`src/rtl/mem_arbiter.sv`:
```
// Two-port (instruction fetch / data) arbiter in front of a single-request memory controller.
// Define MEM_ARB_RR_EN for round-robin on simultaneous requests; otherwise data has fixed priority.
`timescale 1ns/1ps
module mem_arbiter #(
  parameter int ADDR_W = 17,
  parameter int DATA_W = 16
) (
  input  logic              clk,
  input  logic              rst_n,
  input  logic              ena,
  input  logic              if_req,
  input  logic [ADDR_W-1:0] if_addr,
  output logic [DATA_W-1:0] if_rdata,
  output logic              if_done,
  input  logic              d_req,
  input  logic [ADDR_W-1:0] d_addr,
  input  logic [DATA_W-1:0] d_wdata,
  input  logic              d_we,
  output logic [DATA_W-1:0] d_rdata,
  output logic              d_done,
  output logic [ADDR_W-1:0] mem_address,
  output logic [DATA_W-1:0] mem_write_value,
  output logic              mem_write_enable,
  output logic              mem_request,
  input  logic [DATA_W-1:0] mem_read_value,
  input  logic              mem_request_complete,
  output logic              busy
);

  typedef enum logic [1:0] {IDLE = 2'd0, BUSY = 2'd1, RELEASE = 2'd2} state_t;

  state_t            state, state_nxt;
  logic              owner_d, owner_d_nxt;
  logic [ADDR_W-1:0] mem_address_nxt;
  logic [DATA_W-1:0] mem_write_value_nxt;
  logic              mem_write_enable_nxt;
  logic              mem_request_nxt;
  logic [DATA_W-1:0] if_rdata_nxt, d_rdata_nxt;
  logic              if_done_nxt, d_done_nxt, busy_nxt;
  logic              req_ok_if, req_ok_d, pick_d;

  // A port whose done is still high is not eligible in that cycle.
  assign req_ok_if = if_req && !if_done;
  assign req_ok_d  = d_req && !d_done;

`ifdef MEM_ARB_RR_EN
  logic last_owner_d, last_owner_d_nxt;  // 0 = fetch was granted last
  assign pick_d = req_ok_d && (!req_ok_if || !last_owner_d);
`else
  assign pick_d = req_ok_d;
`endif

  always_ff @(posedge clk) begin
    if (ena) begin
      if (!rst_n) begin
        state            <= IDLE;
        owner_d          <= 1'b0;
        mem_address      <= '0;
        mem_write_value  <= '0;
        mem_write_enable <= 1'b0;
        mem_request      <= 1'b0;
        if_rdata         <= '0;
        d_rdata          <= '0;
        if_done          <= 1'b0;
        d_done           <= 1'b0;
        busy             <= 1'b0;
`ifdef MEM_ARB_RR_EN
        last_owner_d     <= 1'b0;
`endif
      end else begin
        state            <= state_nxt;
        owner_d          <= owner_d_nxt;
        mem_address      <= mem_address_nxt;
        mem_write_value  <= mem_write_value_nxt;
        mem_write_enable <= mem_write_enable_nxt;
        mem_request      <= mem_request_nxt;
        if_rdata         <= if_rdata_nxt;
        d_rdata          <= d_rdata_nxt;
        if_done          <= if_done_nxt;
        d_done           <= d_done_nxt;
        busy             <= busy_nxt;
`ifdef MEM_ARB_RR_EN
        last_owner_d     <= last_owner_d_nxt;
`endif
      end
    end
  end

  always_comb begin
    state_nxt            = state;
    owner_d_nxt          = owner_d;
    mem_address_nxt      = mem_address;
    mem_write_value_nxt  = mem_write_value;
    mem_write_enable_nxt = mem_write_enable;
    mem_request_nxt      = mem_request;
    if_rdata_nxt         = if_rdata;
    d_rdata_nxt          = d_rdata;
    if_done_nxt          = 1'b0;
    d_done_nxt           = 1'b0;
`ifdef MEM_ARB_RR_EN
    last_owner_d_nxt     = last_owner_d;
`endif
    case (state)
      IDLE: begin
        if (req_ok_if || req_ok_d) begin
          owner_d_nxt     = pick_d;
          mem_request_nxt = 1'b1;
          state_nxt       = BUSY;
`ifdef MEM_ARB_RR_EN
          last_owner_d_nxt = pick_d;
`endif
          if (pick_d) begin
            mem_address_nxt      = d_addr;
            mem_write_value_nxt  = d_wdata;
            mem_write_enable_nxt = d_we;
          end else begin
            mem_address_nxt      = if_addr;
            mem_write_enable_nxt = 1'b0;
          end
        end
      end
      BUSY: begin
        if (mem_request_complete) begin
          mem_request_nxt = 1'b0;
          state_nxt       = RELEASE;
          if (owner_d) begin
            d_done_nxt = 1'b1;
            if (!mem_write_enable) d_rdata_nxt = mem_read_value;
          end else begin
            if_done_nxt  = 1'b1;
            if_rdata_nxt = mem_read_value;
          end
        end
      end
      // Keep mem_request low until the controller has dropped its completion.
      RELEASE: begin
        if (!mem_request_complete) state_nxt = IDLE;
      end
      default: state_nxt = IDLE;
    endcase
    busy_nxt = (state_nxt != IDLE);
  end

endmodule

```
`config.mk`:
```
export PLATFORM = asap7
export DESIGN_NAME = mem_arbiter
export DESIGN_NICKNAME = d
export VERILOG_FILES = /design/src/rtl/mem_arbiter.sv
export SDC_FILE = /design/constraint.sdc
export NUM_CORES = 1
export LEC_CHECK = 0
export BUFFER_PORTS_ARGS = -buffer_cell BUFx2_ASAP7_75t_R
export CORE_MARGIN = 1
export CORE_UTILIZATION = 53
export CORNER = BC
export CTS_CLUSTER_SIZE = 28
export DETAILED_ROUTE_END_ITERATION = 12
export GPL_TIMING_DRIVEN = 0
export PLACE_DENSITY = 0.92
export SKIP_CTS_REPAIR_TIMING = 1
export SLEW_MARGIN = 20
export SYNTH_ARGS = -nofsm -noshare
export SYNTH_HDL_FRONTEND = slang
export SYNTH_SLANG_ARGS = --single-unit
```
`constraint.sdc`:
```
# times in ps, capacitances in fF
create_clock -name clk -period 550 [get_ports clk]
set_clock_uncertainty 15 [all_clocks]
set_input_delay 110 -clock clk [delete_from_list [all_inputs] [get_ports clk]]
set_output_delay 110 -clock clk [all_outputs]
set_load 3 [all_outputs]
```
==> impl_metrics.env, run 1 <==
export IMPL_status="finished clean"
export IMPL_fin_util=0.725
export IMPL_dr_wl_m3_um=403
export IMPL_layoutNonFillerInstCount=560
export IMPL_final_cell_mix="BUFx2 (164), INVx1 (75), DFFHQNx1 (73), AO21x1 (47), AND3x1 (40)"
export IMPL_grt_pass1_vias=3567
export IMPL_cts_htree_levels=3
export IMPL_synth_comb_area_leader="compound AO/OA/AOI/OAI gates"
export IMPL_synth_xor_area_share=0
export IMPL_p_leak_nw=37.0
export IMPL_maxCapViolCount=0
export IMPL_synth_top_area_frac=0.481
export IMPL_die_y_um=11.1
export IMPL_first_pass_iters=4
export IMPL_synth_largest_area_cell="DFFHQNx1"
export IMPL_setup_viol=0
export IMPL_wl_per_cell_um=1.73
export IMPL_area_growth_pct=32.4
export IMPL_numCtsBuffers=9
export IMPL_nFillCells=389
export IMPL_core_um2=80.8
export IMPL_ir_drop_mv=2.65
export IMPL_clk_latency_ps=46
export IMPL_path_class="reg2out"
export IMPL_yosys_register_bits=73
export IMPL_drive_gt1_frac=0.427
export IMPL_cts_tree="done"
export IMPL_wl_m4_um=185
export IMPL_gp_congestion=0.561
export IMPL_synth_async_reset_ratio=0
export IMPL_synth_top_flop_cell="DFFHQNx1"
export IMPL_clock_sinks=73
export IMPL_top_usage_layer="M2"
export IMPL_finalPower_mw=0.517
export IMPL_row_count=33
export IMPL_syn_inst=338
export IMPL_fin_crit_sh=0.466
export IMPL_placed_cell_area_um2=56.4
export IMPL_antenna_cells=0
export IMPL_remaining_drc_errors=0
export IMPL_synthTopCellsByArea="DFFHQNx1 (48%), AO21x1 (9.3%), AND3x1 (7.9%), INVx1 (7.4%), AO22x1 (5.3%)"
export IMPL_path_clk_slew_ps=26
export IMPL_vias=3565
export IMPL_synth_cell_types=26
export IMPL_grt_overflow=0
export IMPL_avgSynthCellArea_um2=0.131
export IMPL_track_usage=0.0974
export IMPL_nNetsFinal=562
export IMPL_io_buffers=140
export IMPL_worstPathRequired_ps=425
export IMPL_synth_compound_area_frac=0.214
export IMPL_relSlewSlack=0.852
export IMPL_rsz0062_at_grt="no"
export IMPL_crit_arrival_ps=131
export IMPL_dieArea_um2=124
export IMPL_syn_area_um2=44.3
export IMPL_yosys_warnings=1
export IMPL_place_detailed_hpwl_um=783
export IMPL_synth_adder_area_share=0
export IMPL_clock_root_buffer="BUFx2"
export IMPL_ff2ff_setup_slack_ps=352
export IMPL_finalWirelength_um=970
export IMPL_power_density_nw_per_um2=8830
export IMPL_synthSimpleGateAreaFrac=0.188
export IMPL_critPathMaxFanout=9
export IMPL_grt_pass1_wl_um=1570
export IMPL_maxSlewViolCount=0
export IMPL_grt_use_m4=0.0764
export IMPL_min_period_ps=256
export IMPL_dp_cells=544
export IMPL_endpoint_kind="output pin"
export IMPL_fmax_ghz=3.91
export IMPL_synth_fp_nets=411
export IMPL_setup_tns_ps=0
export IMPL_grt_util_m2=0.190
export IMPL_ios=143
export IMPL_start_util=0.548
export IMPL_ys_seq_area_frac=0.481
export IMPL_clockBufferDepth=2
export IMPL_fin_area_um2=58.6
export IMPL_die_w_um=11.1
export IMPL_min_path_type="reg2reg"
export IMPL_cp_start_kind="flip-flop"
export IMPL_viasPerCell=6.37
export IMPL_worst_pin_slew_ps=47.4
export IMPL_ant_nets=0
export IMPL_wirelength_m2_um=326
export IMPL_mostFrequentLayoutCell="BUFx2"
export IMPL_drt_iter0_drc=44
export IMPL_grt_util_m3=0.173
export IMPL_grt_start_max_net_pins=13
export IMPL_hold_viol=0
==> cell type report <==
cell class              count  area, µm²  area share
inverters                  76       3.34      0.0570
plain buffers              21       1.85      0.0316
flip-flops and latches     73       21.3       0.363
clock inverters             1     0.0729     0.00124
repair buffers            140       10.2       0.174
multi-input cells         168       17.8       0.303
well taps                  66       1.92      0.0328
clock buffers              15       2.14      0.0366
==> Yosys cell counts, types with 3 or more instances <==
| cell type | count |
|---|---|
| AO22x1 | 18 |
| BUFx6f | 4 |
| NAND2x1 | 3 |
| NOR2x1 | 18 |
| DFFHQNx1 | 73 |
| AO222x2 | 12 |
| INVx1 | 75 |
| AND4x2 | 5 |
| AND3x1 | 40 |
| AND5x1 | 3 |
| OA21x2 | 4 |
| BUFx2 | 15 |
| AO21x1 | 47 |
| AND2x2 | 3 |
==> path summary, 6_finish.rpt <==
check              startpoint          end  cells after the start
hold / removal    if_rdata[4]  if_rdata[4]                      2
hold reg to reg   if_rdata[4]  if_rdata[4]                      2
setup reg to reg     state[0]  d_rdata[14]                      5
setup / recovery       d_done       d_done                      3
==> metrics by stage <==
stage | setup slack, ps | hold WS (ps)
2_1_floorplan | 299 | 33.5
3_3_place_gp | 280 | 29.7
3_5_place_dp | 278 | 29.7
4_1_cts | 294 | 30.7
5_1_grt | 289 | 32.7
6_report | 294 | 30.5
==> per-layer routing <==
layer / share of wire / vias up
M7: 0 / -
M6: 0 / 0
M5: 0.056 / 0
M4: 0.19 / 66
M3: 0.42 / 295
M2: 0.34 / 1768
M1: - / 1436
==> kinds of logic after synthesis <==
group	count (synthesis)
AO/OA/AOI/OAI	85
buffers and inverters	97
flip-flops	73
AND/OR/NAND/NOR	83
==> worst max-delay path, stage by stage, from the launching register on <==
cell,delay [ps]
DFFHQNx1,41
BUFx6f,18
INVx1,8
BUFx2,18
==> sequential cells by signal, summed over array words and instances, names as in the netlist, 2 cells and up <==
signal           flops
state                2
d_rdata             16
mem_address         17
mem_write_value     16
if_rdata            16
==> power breakdown <==
group	total [mW]	switching, mW	internal (mW)
combinational	0.109	0.0572	0.0522
sequential	0.236	0.00743	0.229
clock	0.171	0.0712	0.100
Note: power is estimated with default switching activity, not from simulation.
==> inputs of run 2 (changes only) <==
Settings changed: CORE_UTILIZATION 53 to 49, PLACE_DENSITY 0.92 to 0.87.
Clock period 550 ps to 240 ps, I/O delays scaled along.
==> impl_metrics.env, run 2 (same netlist as run 1, synthesis figures left out) <==
export IMPL_setup_viol=0
export IMPL_worstPathRequired_ps=264
export IMPL_internal_power_mw=0.858
export IMPL_clock_root_buffer="BUFx2"
export IMPL_track_usage=0.0925
export IMPL_cts_htree_levels=3
export IMPL_finalWirelength_um=1100
export IMPL_clock_sinks=73
export IMPL_grt_pass1_wl_um=1610
export IMPL_clockPowerShare=0.310
export IMPL_wl_per_cell_um=1.83
export IMPL_grt_overflow=0
export IMPL_place_detailed_hpwl_um=804
export IMPL_min_path_type="in2reg"
export IMPL_gp_congestion=0.564
export IMPL_path_clk_slew_ps=26
export IMPL_mostFrequentLayoutCell="BUFx2"
export IMPL_clockBufferDepth=2
export IMPL_critical_path_buf_inv_count=2
export IMPL_path_cells="AND2x4 > OA21x2 > NAND2x2 > BUFx6f > AO222x2 > BUFx2"
export IMPL_maxSlewViolCount=0
export IMPL_p_sw_frac=0.274
export IMPL_start_util=0.510
export IMPL_die_w_um=11.5
export IMPL_die_y_um=11.5
export IMPL_remaining_drc_errors=0
export IMPL_relSlewSlack=0.844
export IMPL_grt_pass1_vias=3587
export IMPL_io_buffers=140
export IMPL_crit_arrival_ps=235
export IMPL_row_count=34
export IMPL_p_leak_nw=38.5
export IMPL_maxCapViolCount=0
export IMPL_fin_crit_sh=0.877
export IMPL_p_sw_mw=0.323
export IMPL_dieArea_um2=132
export IMPL_worst_pin_slew_ps=49.9
export IMPL_ant_nets=0
export IMPL_ios=143
export IMPL_hold_viol=0
export IMPL_cpPeakStageDelay_ps=58
export IMPL_vias=3825
export IMPL_numCtsBuffers=9
export IMPL_multi_input_area_um2=17.8
export IMPL_power_frac_seq=0.459
export IMPL_cts_tree="done"
export IMPL_ir_drop_mv=5.16
export IMPL_path_class="reg2reg"
export IMPL_finalPower_mw=1.18
export IMPL_area_growth_pct=38.3
export IMPL_power_density_nw_per_um2=19300
export IMPL_placed_cell_area_um2=56.5
export IMPL_endpoint_kind="flip-flop"
export IMPL_nNetsFinal=600
export IMPL_crit_slowest_cell="DFFHQNx1"
export IMPL_cp_start_kind="flip-flop"
export IMPL_clk_latency_ps=47
export IMPL_status="finished clean"
export IMPL_fmax_ghz=4.75
export IMPL_setup_tns_ps=0
export IMPL_largest_register="mem_address"
export IMPL_grt_start_max_net_pins=13
export IMPL_nFillCells=402
export IMPL_regArea_um2=21.3
export IMPL_final_cell_mix="BUFx2 (203), INVx1 (75), DFFHQNx1 (73), AO21x1 (47), AND3x1 (40)"
export IMPL_fin_area_um2=61.2
export IMPL_largest_reg_flops=17
export IMPL_rsz0062_at_grt="no"
export IMPL_fin_util=0.706
export IMPL_core_um2=86.8
export IMPL_path_delay_family="flip-flops"
export IMPL_p_comb_frac=0.231
export IMPL_antenna_cells=0
export IMPL_critPathMaxFanout=10
export IMPL_viasPerCell=6.38
export IMPL_drive_gt1_frac=0.468
export IMPL_min_period_ps=211
export IMPL_first_pass_iters=4
export IMPL_drt_iter0_drc=78
==> run 2: cell types whose count changed in the layout (fill, tap and decap cells not counted), sizes merged <==
cell and delta:
BUF +37, INV +1
==> run 2: stage by stage <==
| stage | hold WS (ps) | worst slack [ps] | instances |
|---|---|---|---|
| floorplan | 33.5 | 50.8 | 338 |
| global placement | 29.6 | 31.1 | 546 |
| detailed placement | 29.6 | 29.8 | 546 |
| CTS | -5.21 | 42.5 | 562 |
| global route | 0.418 | 24.8 | 600 |
| finish | 3.21 | 29.5 | 600 |
==> run 2: final cells by class <==
type                       count  share of cell area
buffer                        21              0.0302
clock buffer                  14              0.0305
clock inverter                 2             0.00238
inverter                      76              0.0545
multi-input combinational    168               0.290
sequential                    73               0.348
tap                           68              0.0324
timing repair buffer         178               0.212
==> run 2: final timing paths <==
| check | from | endpoint | cells past startpoint | slack [ps] |
|---|---|---|---|---|
| worst min register to register | if_rdata[6] | if_rdata[6] | 2 | 31 |
| worst max-delay path | state[0] | mem_address[10] | 6 | 29 |
| worst max register to register | state[0] | mem_address[10] | 6 | 29 |
| worst min-delay path | if_addr[13] | mem_address[13] | 2 | 3 |
==> run 2: layer usage <==
metal | share of wire | vias to the layer above | routed length [µm] | GRT usage
M7 | 0 | - | 0 | 0
M3 | 0.44 | 327 | 487 | 0.165
M4 | 0.17 | 63 | 187 | 0.0687
M1 | - | 1512 | - | -
M2 | 0.34 | 1923 | 376 | 0.187
M5 | 0.042 | 0 | 46 | 0.0396
M6 | 0 | 0 | 0 | 0
==> run 2: power groups by stage <==
| stage | Sequential (mW) | Combinational (mW) | Clock (mW) |
|---|---|---|---|
| 2_1_floorplan | 0.559 | 0.166 | 0 |
| 3_3_place_gp | 0.560 | 0.248 | 0 |
| 3_5_place_dp | 0.560 | 0.251 | 0 |
| 4_1_cts | 0.542 | 0.252 | 0.366 |
| 5_1_grt | 0.544 | 0.284 | 0.379 |
| 6_report | 0.542 | 0.273 | 0.366 |
==> inputs of run 3 (changes only) <==
Settings changed: CORE_ASPECT_RATIO from default to 1.5.
==> impl_metrics.env, run 3 (same netlist as run 1, synthesis figures left out) <==
export IMPL_status="finished clean"
export IMPL_finalPower_mw=1.12
export IMPL_hold_start="if_addr[5]"
export IMPL_setup_viol=0
export IMPL_grt_overflow=0
export IMPL_crit_arrival_ps=234
export IMPL_multi_input_area_um2=17.8
export IMPL_place_detailed_hpwl_um=825
export IMPL_row_count=42
export IMPL_numCtsBuffers=9
export IMPL_cp_start_kind="flip-flop"
export IMPL_cts_htree_levels=3
export IMPL_cpPeakStageDelay_ps=56
export IMPL_critical_path_buf_inv_count=2
export IMPL_crit_slowest_cell="DFFHQNx1"
export IMPL_worstPathRequired_ps=265
export IMPL_nFillCells=413
export IMPL_viasPerCell=6.20
export IMPL_endpoint_kind="flip-flop"
export IMPL_min_path_type="in2reg"
export IMPL_dp_cells=562
export IMPL_wl_per_cell_um=1.83
export IMPL_r2r_start="state[0]"
export IMPL_area_growth_pct=37.4
export IMPL_grt_pass1_wl_um=1630
export IMPL_maxSlewViolCount=0
export IMPL_ios=143
export IMPL_rsz0062_at_grt="no"
export IMPL_largest_register="mem_address"
export IMPL_drive_gt1_frac=0.461
export IMPL_grt_start_max_net_pins=12
export IMPL_path_clk_slew_ps=17
export IMPL_dieArea_um2=133
export IMPL_fmax_ghz=4.79
export IMPL_power_density_nw_per_um2=18300
export IMPL_remaining_drc_errors=0
export IMPL_clock_root_buffer="BUFx4"
export IMPL_path_delay_family="flip-flops"
export IMPL_worst_pin_slew_ps=49.1
export IMPL_layoutNonFillerInstCount=609
export IMPL_mostFrequentLayoutCell="BUFx2"
export IMPL_regArea_um2=21.3
export IMPL_ant_nets=0
export IMPL_hold_viol=0
export IMPL_path_class="reg2reg"
export IMPL_cts_tree="done"
export IMPL_largest_reg_flops=17
export IMPL_maxCapViolCount=0
export IMPL_p_leak_nw=37.7
export IMPL_nNetsFinal=593
export IMPL_critPathMaxFanout=10
export IMPL_core_um2=87.6
export IMPL_clockBufferDepth=2
export IMPL_finalWirelength_um=1110
export IMPL_antenna_cells=0
export IMPL_io_buffers=140
export IMPL_hold_slack_ps=2.96
export IMPL_min_period_ps=209
export IMPL_drt_iter0_drc=90
export IMPL_ir_drop_mv=5.20
export IMPL_vias=3774
export IMPL_path_cells="AND2x4 > OA21x2 > NAND2x2 > BUFx6f > AO222x2 > BUFx2"
export IMPL_start_util=0.505
export IMPL_setup_tns_ps=0
export IMPL_first_pass_iters=3
export IMPL_final_cell_mix="BUFx2 (187), INVx1 (75), DFFHQNx1 (73), AO21x1 (47), AND3x1 (40)"
export IMPL_cp_startpoint="state[0]"
export IMPL_relSlewSlack=0.847
export IMPL_grt_pass1_vias=3613
export IMPL_die_y_um=13.6
export IMPL_track_usage=0.0961
export IMPL_clock_sinks=73
export IMPL_gp_congestion=0.546
export IMPL_die_w_um=9.76
export IMPL_fin_crit_sh=0.869
export IMPL_clk_latency_ps=47
run 3: changes by cell type in the layout (fill, tap and decap cells not counted), sizes merged:
cell	change
INV	-1
BUF	-6
run 3: per-layer routing:
metal  track usage  wire length [µm]
M3           0.193               531
M2           0.179               373
M5          0.0408                57
M4          0.0589               150
M7               0                 0
M6               0                 0
run 3: metrics by stage:
step | utilization | worst slack, ps | instance area, µm²
after floorplan | - | 50.8 | 44.3
after global placement | 0.650 | 33.3 | 56.9
after detailed placement | 0.650 | 30.4 | 56.9
after CTS | 0.669 | 45.3 | 58.6
after global routing | 0.695 | 27.1 | 60.8
final | 0.695 | 31.4 | 60.8
run 3: layout make-up:
class                           instances  share of cell area
Tap cell                               84              0.0403
Clock inverter                          1             0.00120
Multi-Input combinational cell        168               0.292
Buffer                                 21              0.0304
Inverter                               76              0.0549
Sequential cell                        73               0.350
Clock buffer                           15              0.0259
Timing Repair Buffer                  171               0.205
run 3: final timing paths:
| kind | endpoint | slack [ps] | cells past startpoint |
|---|---|---|---|
| setup reg to reg | mem_address[14] | 31 | 6 |
| setup / recovery | mem_address[14] | 31 | 6 |
| hold / removal | mem_address[5] | 3 | 2 |
| hold reg to reg | if_rdata[6] | 30 | 2 |
run 3: report_power, final:
| part | internal [mW] | total (mW) | leakage (nW) | switching (mW) |
|---|---|---|---|---|
| Clock | 0.147 | 0.305 | 1.21 | 0.158 |
| Sequential | 0.527 | 0.544 | 11.9 | 0.0175 |
| Combinational | 0.129 | 0.267 | 24.6 | 0.138 |
